`src/rtl/tick_timer_ctrl.sv`:
```
// Programmable interval timer: mod-PRESC prescaler feeding a period counter, one-shot or periodic.
// Optional pause input is compiled in when TICK_TIMER_PAUSE_EN is defined.
module tick_timer_ctrl #(
  parameter int PRESC = 10,
  parameter int W     = 8
) (
  input  logic         clk,
  input  logic         rst,
  input  logic         start,
  input  logic         stop,
`ifdef TICK_TIMER_PAUSE_EN
  input  logic         pause,
`endif
  input  logic [W-1:0] period,
  input  logic         mode,
  output logic         busy,
  output logic         tick,
  output logic         expire,
  output logic         err,
  output logic [W-1:0] remain
);

  localparam int            PW         = (PRESC > 1) ? $clog2(PRESC) : 1;
  localparam logic [PW-1:0] PRESC_LAST = PW'(PRESC - 1);
  localparam logic [PW-1:0] PRESC_ZERO = {PW{1'b0}};
  localparam logic [W-1:0]  REMAIN_ONE = W'(1'b1);
  localparam logic [W-1:0]  REMAIN_ZERO = {W{1'b0}};

  typedef enum logic [0:0] {
    S_IDLE = 1'b0,
    S_RUN  = 1'b1
  } state_t;

  state_t        state_q, state_d;
  logic [PW-1:0] presc_q, presc_d;
  logic [W-1:0]  remain_q, remain_d;
  logic [W-1:0]  period_q, period_d;
  logic          mode_q, mode_d;
  logic          expire_q, expire_d;
  logic          err_q, err_d;
  logic          pause_s;
  logic          tick_s;

`ifdef TICK_TIMER_PAUSE_EN
  assign pause_s = pause;
`else
  assign pause_s = 1'b0;
`endif

  function automatic logic [PW-1:0] presc_next(input logic [PW-1:0] p);
    if (p == PRESC_LAST) begin
      return PRESC_ZERO;
    end else begin
      return p + PW'(1'b1);
    end
  endfunction

  // Tick decode: last prescaler count of an unpaused RUN cycle
  always_comb begin
    if ((state_q == S_RUN) && !pause_s && (presc_q == PRESC_LAST)) begin
      tick_s = 1'b1;
    end else begin
      tick_s = 1'b0;
    end
  end

  // Next-state and datapath update
  always_comb begin
    state_d  = state_q;
    presc_d  = presc_q;
    remain_d = remain_q;
    period_d = period_q;
    mode_d   = mode_q;
    expire_d = 1'b0;
    err_d    = 1'b0;
    case (state_q)
      S_IDLE: begin
        presc_d  = PRESC_ZERO;
        remain_d = REMAIN_ZERO;
        if (stop) begin
          state_d = S_IDLE;
        end else if (start) begin
          if (period == REMAIN_ZERO) begin
            err_d = 1'b1;
          end else begin
            period_d = period;
            mode_d   = mode;
            remain_d = period;
            state_d  = S_RUN;
          end
        end else begin
          state_d = S_IDLE;
        end
      end
      S_RUN: begin
        // stop outranks any tick landing in the same cycle
        if (stop) begin
          state_d  = S_IDLE;
          presc_d  = PRESC_ZERO;
          remain_d = REMAIN_ZERO;
        end else if (pause_s) begin
          presc_d  = presc_q;
          remain_d = remain_q;
        end else begin
          presc_d = presc_next(presc_q);
          if (!tick_s) begin
            remain_d = remain_q;
          end else if (remain_q > REMAIN_ONE) begin
            remain_d = remain_q - REMAIN_ONE;
          end else begin
            expire_d = 1'b1;
            if (mode_q) begin
              remain_d = period_q;
            end else begin
              remain_d = REMAIN_ZERO;
              state_d  = S_IDLE;
            end
          end
        end
      end
      default: begin
        state_d  = S_IDLE;
        presc_d  = PRESC_ZERO;
        remain_d = REMAIN_ZERO;
      end
    endcase
  end

  // State and datapath registers
  always_ff @(posedge clk or posedge rst) begin
    if (rst) begin
      state_q  <= S_IDLE;
      presc_q  <= PRESC_ZERO;
      remain_q <= REMAIN_ZERO;
      period_q <= REMAIN_ZERO;
      mode_q   <= 1'b0;
      expire_q <= 1'b0;
      err_q    <= 1'b0;
    end else begin
      state_q  <= state_d;
      presc_q  <= presc_d;
      remain_q <= remain_d;
      period_q <= period_d;
      mode_q   <= mode_d;
      expire_q <= expire_d;
      err_q    <= err_d;
    end
  end

  assign busy   = (state_q == S_RUN);
  assign tick   = tick_s;
  assign expire = expire_q;
  assign err    = err_q;
  assign remain = remain_q;

endmodule

```
`config.mk`:
```
export PLATFORM = asap7
export DESIGN_NAME = tick_timer_ctrl
export DESIGN_NICKNAME = d
export VERILOG_FILES = /design/src/rtl/tick_timer_ctrl.sv
export SDC_FILE = /design/constraint.sdc
export NUM_CORES = 1
export LEC_CHECK = 0
export BUFFER_PORTS_ARGS = -buffer_cell BUFx2_ASAP7_75t_R
export CAP_MARGIN = 15
export CORE_MARGIN = 0.5
export CORE_UTILIZATION = 61
export CORNER = TC
export DETAILED_ROUTE_END_ITERATION = 12
export PLACE_DENSITY = 0.95
export SYNTH_ARGS = -nofsm -noshare
export SYNTH_HDL_FRONTEND = slang
export SYNTH_SLANG_ARGS = --single-unit
export TNS_END_PERCENT = 30
```
`constraint.sdc`:
```
# times in ps, capacitances in fF
create_clock -name clk -period 470 [get_ports clk]
set_clock_uncertainty 20 [all_clocks]
set_input_delay 23.5 -clock clk [delete_from_list [all_inputs] [get_ports clk]]
set_output_delay 23.5 -clock clk [all_outputs]
set_load 1 [all_outputs]
```
==> results of run 1 <==
worst min-delay path, cell delays in order:
cell and delay [ps]:
BUFx2 15, BUFx2 20, BUFx2 19, AO22x2 21
path summary, 6_finish.rpt:
path / from / cells after the start / slack, ps / to
worst max-delay path: busy$_DFF_PP0_ / 3 / 162 / remain[5]$_DFFE_PP0P_
worst min-delay path: period[2] / 4 / 1 / period_q[2]$_DFFE_PP0P_
worst max register to register: busy$_DFF_PP0_ / 3 / 162 / remain[5]$_DFFE_PP0P_
worst min register to register: period_q[2]$_DFFE_PP0P_ / 2 / 48 / period_q[2]$_DFFE_PP0P_
max in group asynchronous: rst / 3 / 381 / remain[3]$_DFFE_PP0P_
min in group asynchronous: rst / 3 / 9 / presc_q[1]$_DFF_PP0_
area by class of cell:
class,count,share of cell area [%]
Timing Repair Buffer,46,12.7
Multi-Input combinational cell,94,38.8
Sequential cell,24,34.5
Clock buffer,3,0.828
Tie cell,24,3.98
Clock inverter,1,0.276
Inverter,26,4.31
Tap cell,42,4.64
flip-flops by register name (all words and copies together), names as in the netlist:
signal    flops
period_q      8
remain        8
presc_q       4
busy          1
err           1
expire        1
mode_q        1
metal layers:
metal  global-route usage (%)  vias up  part of all wire [%]
M3                       25.4      154                    53
M4                       2.84       20                    13
M2                       26.4      872                    31
M5                       3.06        0                   2.5
M7                          0        -                     0
M1                          -      631                     -
M6                          0        0                     0
through the flow:
| step | hold slack (ps) | utilization [%] | instances | setup WS, ps |
|---|---|---|---|---|
| after floorplan | 11.1 | - | 178 | 213 |
| after global placement | 30.8 | 73.4 | 234 | 182 |
| after detailed placement | 31.7 | 73.4 | 234 | 174 |
| after CTS | 1.86 | 78.9 | 259 | 168 |
| after global routing | 0.244 | 79.1 | 260 | 157 |
| final | 1.04 | 79.1 | 260 | 162 |
cell usage after synthesis, drive strengths merged:
master | instances | area (um2)
AND2 | 6 | 0.525
AND3 | 5 | 0.452
AND4 | 5 | 0.569
AND5 | 1 | 0.117
AO21 | 12 | 1.05
AO22 | 5 | 0.729
AO221 | 2 | 0.292
AO222 | 2 | 0.350
AO32 | 3 | 0.350
AOI21 | 5 | 0.583
AOI22 | 1 | 0.146
BUF | 10 | 1.25
DFFASRHQN | 24 | 9.10
INV | 26 | 1.14
NAND2 | 9 | 0.904
NAND3 | 1 | 0.160
NOR2 | 6 | 0.583
OA21 | 14 | 1.43
OA211 | 1 | 0.117
OAI21 | 1 | 0.117
OR2 | 3 | 0.262
OR3 | 1 | 0.0875
OR4 | 5 | 0.510
OR5 | 1 | 0.117
TIEHI | 1 | 0.0437
XNOR2 | 2 | 0.321
XOR2 | 3 | 0.481
kinds of logic after synthesis:
family / after synthesis / synth area share, %
buffers and inverters: 36 / 11.0
AND/OR/NAND/NOR: 43 / 19.7
flip-flops: 24 / 41.8
AO/OA/AOI/OAI: 46 / 23.7
other: 1 / 0.201
XOR/XNOR: 5 / 3.68
power by group through the flow:
| stage | Clock [mW] | Sequential, mW | Combinational (mW) |
|---|---|---|---|
| after CTS | 0.0267 | 0.0650 | 0.0670 |
| after detailed placement | 0 | 0.0666 | 0.0636 |
| after global placement | 0 | 0.0662 | 0.0626 |
| final | 0.0266 | 0.0651 | 0.0680 |
| after global routing | 0.0281 | 0.0658 | 0.0708 |
| after floorplan | 0 | 0.0619 | 0.0657 |
==> impl_metrics.toml, run 1 <==
[run]
max-cap-violations = 0

[clock_tree]
cts_made_buffers = 3
htreeDepth = 1
cts_num_sinks = 24
clock_latency_ps = 53
clkTransAtPathRegs_ps = 47
cts_buffer_depth = 2
cts_root_buf = "BUFx2"
ctsHoldBuffers = 21
postCtsResizedCells = 0
cts_tree = "done"
cts_setup_buffers = 0

[detailed_routing]
drtIter0Drc = 49
routed_wl_um = 440
num_vias = 1677
m3_length_um = 235
drt_first_pass_iters = 4
drcViolationCount = 0
post_drt_wl_per_cell_um = 1.69
drt-m2-wl_um = 137
viasPerCell = 6.45
dr_wl_m4_um = 56
ant_nets = 0

[global_routing]
grt_pass1_wl_um = 746
grt_pass1_vias = 1651
track_usage_pct = 11.8
grt_start_max_net_pins = 25
grt_overflow = 0

[die]
die_area_um2 = 48.7
fp.dieH_um = 6.98
pin_count = 25
initial_core_util_pct = 65.3
fp-row-count = 21
die_w_um = 6.98
core_um2 = 33.4

[synthesis]
yosys.cell_types.count = 34
synth_area_um2 = 21.8
synth-seq-cells = 24
netlist_instances = 155
synth_seq_area_share_pct = 41.8
avgSynthCellArea_um2 = 0.141
yosys_warnings = 1

[sta]
period_minus_slack_ps = 308
tightest_slew_ps = 200
tns_ps = 0
relSlewSlack_pct = 37.6
final_hold_viol_count = 0
slew_violations = 0
setup_viol = 0
timing.final.crit_share_pct = 65.6
fmax_mhz = 3240
rsz0062_at_grt = "false"

[final_layout]
finalNetCount = 232
final_common_cell = "BUFx2"
fillers = 138
drive_above_1_share_pct = 43.1
n_antenna_cell = 0
layout_common_cells = "BUFx2 (49), INVx1 (26), DFFASRHQNx1 (24), TIEHIx1 (24), OA21x2 (14)"
postLayoutCellArea_um2 = 26.4
register_area_um2 = 9.10
multiInputGateArea_um2 = 10.2
area_growth_pct = 21.2

[placed_design]
place.detailed.hpwl_um = 289
io_buffers = 24
placed_area_um2 = 24.5
gp_congestion = 0.494

[pwr]
leakage_nw = 17.8
design_power_total_mw = 0.160
peakVddDrop_mv = 3.91
power.density_mw_per_mm2 = 6050
clkPwrFrac_pct = 16.6
p_int_mw = 0.0967
pwr-share-comb_pct = 42.6
p_sw_share_pct = 39.4
power.net_switching_mw = 0.0630
seqPwrFrac_pct = 40.8

[critical_path]
critical_path_class = "flop to flop"
path_buf_inv = 0
start_kind = "flop"
worst_setup_path_end_kind = "flop"
cp_max_fo = 21
critPathRequiredTime_ps = 488
crit_family = "simple AND/OR/NAND/NOR gates"
critical-path-max-stage-delay_ps = 98
crit_path_cell_trace = "AND3x1 > AO221x1 > OA211x2"
worstPathArrival_ps = 326
critPathSlowestCell = "AND3x1"

[min_path]
hold_path.class = "input pin to flop"

[outcome]
outcome = "finished, final reports clean"
No activity file was read; power rests on OpenSTA's default activity.
==> run 2, diff against run 1 <==
--- a/config.mk
+++ b/config.mk
@@ -5,13 +5,14 @@
 export SDC_FILE = /design/constraint.sdc
 export NUM_CORES = 1
 export LEC_CHECK = 0
+export ABC_AREA = 1
 export BUFFER_PORTS_ARGS = -buffer_cell BUFx2_ASAP7_75t_R
 export CAP_MARGIN = 15
 export CORE_MARGIN = 0.5
-export CORE_UTILIZATION = 61
+export CORE_UTILIZATION = 52
 export CORNER = TC
 export DETAILED_ROUTE_END_ITERATION = 12
-export PLACE_DENSITY = 0.95
+export PLACE_DENSITY = 0.87
 export SYNTH_ARGS = -nofsm -noshare
 export SYNTH_HDL_FRONTEND = slang
 export SYNTH_SLANG_ARGS = --single-unit
==> constraint.sdc (replaced) <==
# times in ps, capacitances in fF
create_clock -name clk -period 280 [get_ports clk]
set_clock_uncertainty 20 [all_clocks]
set_input_delay 14 -clock clk [delete_from_list [all_inputs] [get_ports clk]]
set_output_delay 14 -clock clk [all_outputs]
set_load 1 [all_outputs]
==> impl_metrics.toml, run 2 <==
[die]
die_w_um = 7.70
fp.dieH_um = 7.70
die_area_um2 = 59.3
core_um2 = 43.0
pin_count = 25
fp-row-count = 24
initial_core_util_pct = 54.3

[pwr]
power.net_switching_mw = 0.122
p_int_mw = 0.171
leakage_nw = 20.5
clkPwrFrac_pct = 18.4
pwr-share-comb_pct = 45.3
seqPwrFrac_pct = 36.3
peakVddDrop_mv = 2.36
power.density_mw_per_mm2 = 9880
p_sw_share_pct = 41.7

[detailed_routing]
ant_nets = 0
viasPerCell = 5.47
drt-m2-wl_um = 150
drtIter0Drc = 30
m3_length_um = 194
num_vias = 1679
routed_wl_um = 396
post_drt_wl_per_cell_um = 1.29
drt_first_pass_iters = 2
drcViolationCount = 0
dr_wl_m4_um = 39

[min_path]
hold_path.class = "input pin to flop"
hold_path_depth = 6

[synthesis]
yosys.cell_types.count = 23
synth-seq-cells = 24
ys_async_sr_fraction_pct = 100
synth_flop_cell = "DFFASRHQNx1"
synthTopCellsByArea = "DFFASRHQNx1 (39%), NOR2x1 (11%), AND2x2 (7.5%)"
synth_commonest_cells = "INVx1 (29), NOR2x1 (29), DFFASRHQNx1 (24)"
synth_top_area_share_pct = 39.0
netlist_instances = 182
avgSynthCellArea_um2 = 0.128
yosys_warnings = 1
yosysTopAreaCell = "DFFASRHQNx1"
synth_seq_area_share_pct = 39.0
synth_area_um2 = 23.4

[clock_tree]
clkTransAtPathRegs_ps = 42
cts_buffer_depth = 2
cts_made_buffers = 3
htreeDepth = 1
cts_root_buf = "BUFx2"
cts_num_sinks = 24
cts_tree = "done"
clock_latency_ps = 50

[final_layout]
finalNetCount = 273
layout_common_cells = "BUFx2 (51), NOR2x1 (29), INVx1 (29)"
fin_util_pct = 68.9
final_common_cell = "BUFx2"
drive_above_1_share_pct = 38.6
area_growth_pct = 27.0
n_antenna_cell = 0

[critical_path]
start_kind = "flop"
critPathSlowestCell = "DFFASRHQNx1"
path_buf_inv = 2
critical_path_class = "flop to output pin"
r2r_start = "remain[3]$_DFFE_PP0P_"
startpoint = "presc_q[0]$_DFF_PP0_"
cp_max_fo = 4
cp_num_cells = 4
r2r-end = "remain[0]$_DFFE_PP0P_"
critical-path-max-stage-delay_ps = 78
worst_setup_path_end_kind = "output pin"
critPathRequiredTime_ps = 246
rrSetupSlack_ps = 15
worstPathArrival_ps = 237
worstRegToRegCells = 6
crit_path_cell_trace = "INVx1 > AND4x1 > AND2x2 > BUFx2"
endpoint = "tick"
crit_family = "flip-flops"

[sta]
rsz0062_at_grt = "false"
timing.final.crit_share_pct = 96.7
tightest_slew_ps = 203
setup_viol = 0
whs_ps = 1.40
relSlewSlack_pct = 36.6
tns_ps = 0
final_hold_viol_count = 0
period_minus_slack_ps = 271
slew_violations = 0
fmax_mhz = 3690

[placed_design]
place.detailed.hpwl_um = 296
io_buffers = 24
gp_congestion = 0.479

[global_routing]
grt_pass1_vias = 1584
grt_start_max_net_pins = 25
track_usage_pct = 9.06
grt_overflow = 0
grt_pass1_wl_um = 669

[outcome]
outcome = "finished, final reports clean"

[run]
max-cap-violations = 0
-- run 2: layer usage --
| metal | share of wire (%) | vias to the layer above | GRT usage [%] |
|---|---|---|---|
| M1 | - | 689 | - |
| M2 | 38 | 879 | 21.3 |
| M3 | 49 | 98 | 18.3 |
| M4 | 9.8 | 13 | 1.08 |
| M5 | 2.8 | 0 | 3.17 |
| M6 | 0 | 0 | 0 |
| M7 | 0 | - | 0 |
-- run 2: logic make-up after synthesis --
| logic type | count (synthesis) | synth area share (%) |
|---|---|---|
| xor gates and xnor gates | 2 | 1.37 |
| and+or+nand+nor | 80 | 32.2 |
| other | 1 | 0.187 |
| AOI/OAI and AO/OA | 39 | 18.7 |
| buffers and inverters | 36 | 8.55 |
| DFF | 24 | 39.0 |
-- run 2: timing repair --
action	CTS	global route
hold endpoints to repair	45	0
setup buffers	0	0
gates resized for setup	0	1
endpoints found under the setup margin	0	1
hold buffers	24	0
-- run 2: cell type report --
cell class	instances	area, um2
flip-flops and latches	24	9.10
clock buffers	4	0.394
tie cells	24	1.05
inverters	33	1.56
repair buffers	53	3.94
multi-input cells	121	12.2
well taps	48	1.40
fillers	245	13.4
-- run 2: worst min-delay path by stage --
stage,startpoint,endpoint,slack [ps]
final,period[6],err$_DFF_PP0_,1
after floorplan,mode,mode_q$_DFFE_PP0P_,-0.09
after global routing,period[6],err$_DFF_PP0_,2
after CTS,period[6],err$_DFF_PP0_,0.2
after global placement,mode,mode_q$_DFFE_PP0P_,18
after detailed placement,mode,mode_q$_DFFE_PP0P_,18
-- run 2: worst reg2reg max path: stages, from the launching register on --
cell and delay (ps):
DFFASRHQNx1 86, NAND2x2 31, NOR2x1 27, NAND2x2 34
AO21x1 27, NAND2x1 12, AOI21x1 12
-- run 2: stage by stage --
step,instances,power [mW],worst slack (ps),cell area [um2]
2_1_floorplan,205,0.216,24.1,24.4
3_3_place_gp,279,0.235,23.5,27.5
3_5_place_dp,279,0.237,20.7,27.5
4_1_cts,307,0.294,7.34,29.7
5_1_grt,307,0.304,2.72,29.7
6_report,307,0.293,9.17,29.7
-- run 2: power by group through the flow --
stage / clock network (mW) / logic [mW] / registers (mW)
global placement: 0 / 0.126 / 0.109
global route: 0.0572 / 0.140 / 0.108
detailed placement: 0 / 0.127 / 0.109
CTS: 0.0544 / 0.133 / 0.107
floorplan: 0 / 0.107 / 0.108
finish: 0.0539 / 0.133 / 0.107
==> run 3, diff against run 2 <==
--- a/config.mk
+++ b/config.mk
@@ -9,10 +9,11 @@
 export BUFFER_PORTS_ARGS = -buffer_cell BUFx2_ASAP7_75t_R
 export CAP_MARGIN = 15
 export CORE_MARGIN = 0.5
-export CORE_UTILIZATION = 52
+export CORE_UTILIZATION = 54
 export CORNER = TC
+export CTS_BUF_LIST = BUFx2_ASAP7_75t_R
 export DETAILED_ROUTE_END_ITERATION = 12
-export PLACE_DENSITY = 0.87
+export PLACE_DENSITY = 0.89
 export SYNTH_ARGS = -nofsm -noshare
 export SYNTH_HDL_FRONTEND = slang
 export SYNTH_SLANG_ARGS = --single-unit
==> impl_metrics.toml, run 3 (synthesis gave the netlist of run 2 again) <==
[critical_path]
crit_family = "flip-flops"
worst_setup_path_end_kind = "output pin"
critPathSlowestCell = "DFFASRHQNx1"
endpoint = "tick"
worstPathArrival_ps = 233
r2r-end = "mode_q$_DFFE_PP0P_"
rrSetupSlack_ps = 14
startpoint = "presc_q[0]$_DFF_PP0_"
cp_max_fo = 4
r2r_start = "busy$_DFF_PP0_"
worstRegToRegCells = 6
path_buf_inv = 2
cp_num_cells = 4
critical_path_class = "flop to output pin"
critPathRequiredTime_ps = 246
crit_path_cell_trace = "INVx1 > AND4x1 > AND2x2 > BUFx2"
critical-path-max-stage-delay_ps = 78
start_kind = "flop"

[sta]
final_hold_viol_count = 0
setup_viol = 0
period_minus_slack_ps = 267
rsz0062_at_grt = "false"
slew_violations = 0
timing.final.crit_share_pct = 95.5
tns_ps = 0
fmax_mhz = 3740
tightest_slew_ps = 205
relSlewSlack_pct = 36.1

[detailed_routing]
drt_first_pass_iters = 2
drtIter0Drc = 34
viasPerCell = 5.47
num_vias = 1667
drcViolationCount = 0
ant_nets = 0
routed_wl_um = 385
post_drt_wl_per_cell_um = 1.26

[global_routing]
grt_pass1_wl_um = 680
track_usage_pct = 9.25
grt_overflow = 0
grt_pass1_vias = 1581
grt_start_max_net_pins = 25

[clock_tree]
cts_made_buffers = 3
cts_num_sinks = 24
cts_root_buf = "BUFx2"
clkTransAtPathRegs_ps = 37
cts_tree = "done"
postCtsResizedCells = 0
htreeDepth = 1
cts_buffer_depth = 2
clock_latency_ps = 48
cts_setup_buffers = 0
ctsHoldBuffers = 24

[die]
fp.dieH_um = 7.58
initial_core_util_pct = 55.2
die_area_um2 = 57.4
fp-row-count = 24
core_um2 = 42.3
die_w_um = 7.58
pin_count = 25

[final_layout]
final_common_cell = "BUFx2"
layout_common_cells = "BUFx2 (51), NOR2x1 (29), INVx1 (29)"
finalNetCount = 272
postLayoutCellArea_um2 = 29.5
fillers = 237
area_growth_pct = 26.1
drive_above_1_share_pct = 37.7
n_antenna_cell = 0

[pwr]
power.density_mw_per_mm2 = 9470
leakage_nw = 20.2
peakVddDrop_mv = 2.47

[outcome]
outcome = "finished, final reports clean"

[placed_design]
place.detailed.hpwl_um = 287
gp_congestion = 0.479
io_buffers = 24
placed_area_um2 = 27.5

[min_path]
hold_path.class = "input pin to flop"
holdCritStartpoint = "period[6]"

[run]
max-cap-violations = 0
-- run 3: metrics by stage --
stage / power [mW] / setup WS (ps) / utilization, % / hold WS, ps / instances
after floorplan: 0.216 / 24.1 / - / -0.0909 / 205
after global placement: 0.235 / 23.7 / 64.9 / 18.1 / 278
after detailed placement: 0.237 / 17.4 / 64.9 / 18.7 / 278
after CTS: 0.280 / 13.0 / 69.6 / 3.63 / 305
after global routing: 0.290 / 3.86 / 69.6 / 6.35 / 305
final: 0.279 / 12.6 / 69.6 / 6.32 / 305
-- run 3: worst min-delay path by stage --
stage	endpoint	slack [ps]	cells after the start
after floorplan	mode_q$_DFFE_PP0P_	-0.09	2
after global placement	mode_q$_DFFE_PP0P_	18	3
after detailed placement	mode_q$_DFFE_PP0P_	19	3
after CTS	err$_DFF_PP0_	4	6
after global routing	err$_DFF_PP0_	6	6
final	err$_DFF_PP0_	6	6
-- run 3: per-layer routing --
| metal | GRT usage, % | vias to the layer above | routed length, um |
|---|---|---|---|
| M1 | - | 687 | - |
| M2 | 21.6 | 869 | 140 |
| M3 | 19.3 | 95 | 195 |
| M4 | 1.16 | 16 | 36 |
| M5 | 2.75 | 0 | 12 |
| M6 | 0 | 0 | 0 |
| M7 | 0 | - | 0 |
-- run 3: where the power goes --
group	internal, mW	switching [mW]	total [mW]
clock network	0.0113	0.0282	0.0394
logic	0.0560	0.0770	0.133
registers	0.0920	0.0144	0.106
total	0.159	0.120	0.279
-- run 3: worst min-delay path: cells and delay by family --
| kind | cells | cell delay (ps) |
|---|---|---|
| simple gates | 3 | 43 |
| buf+inv | 3 | 37 |
-- run 3: area by class of cell --
type	instances	area, um2	share of cell area, %
Tap cell	48	1.40	4.75
Inverter	33	1.56	5.30
Sequential cell	24	9.10	30.9
Tie cell	24	1.05	3.56
Clock buffer	3	0.219	0.743
Timing Repair Buffer	52	3.91	13.3
Multi-Input combinational cell	121	12.2	41.5
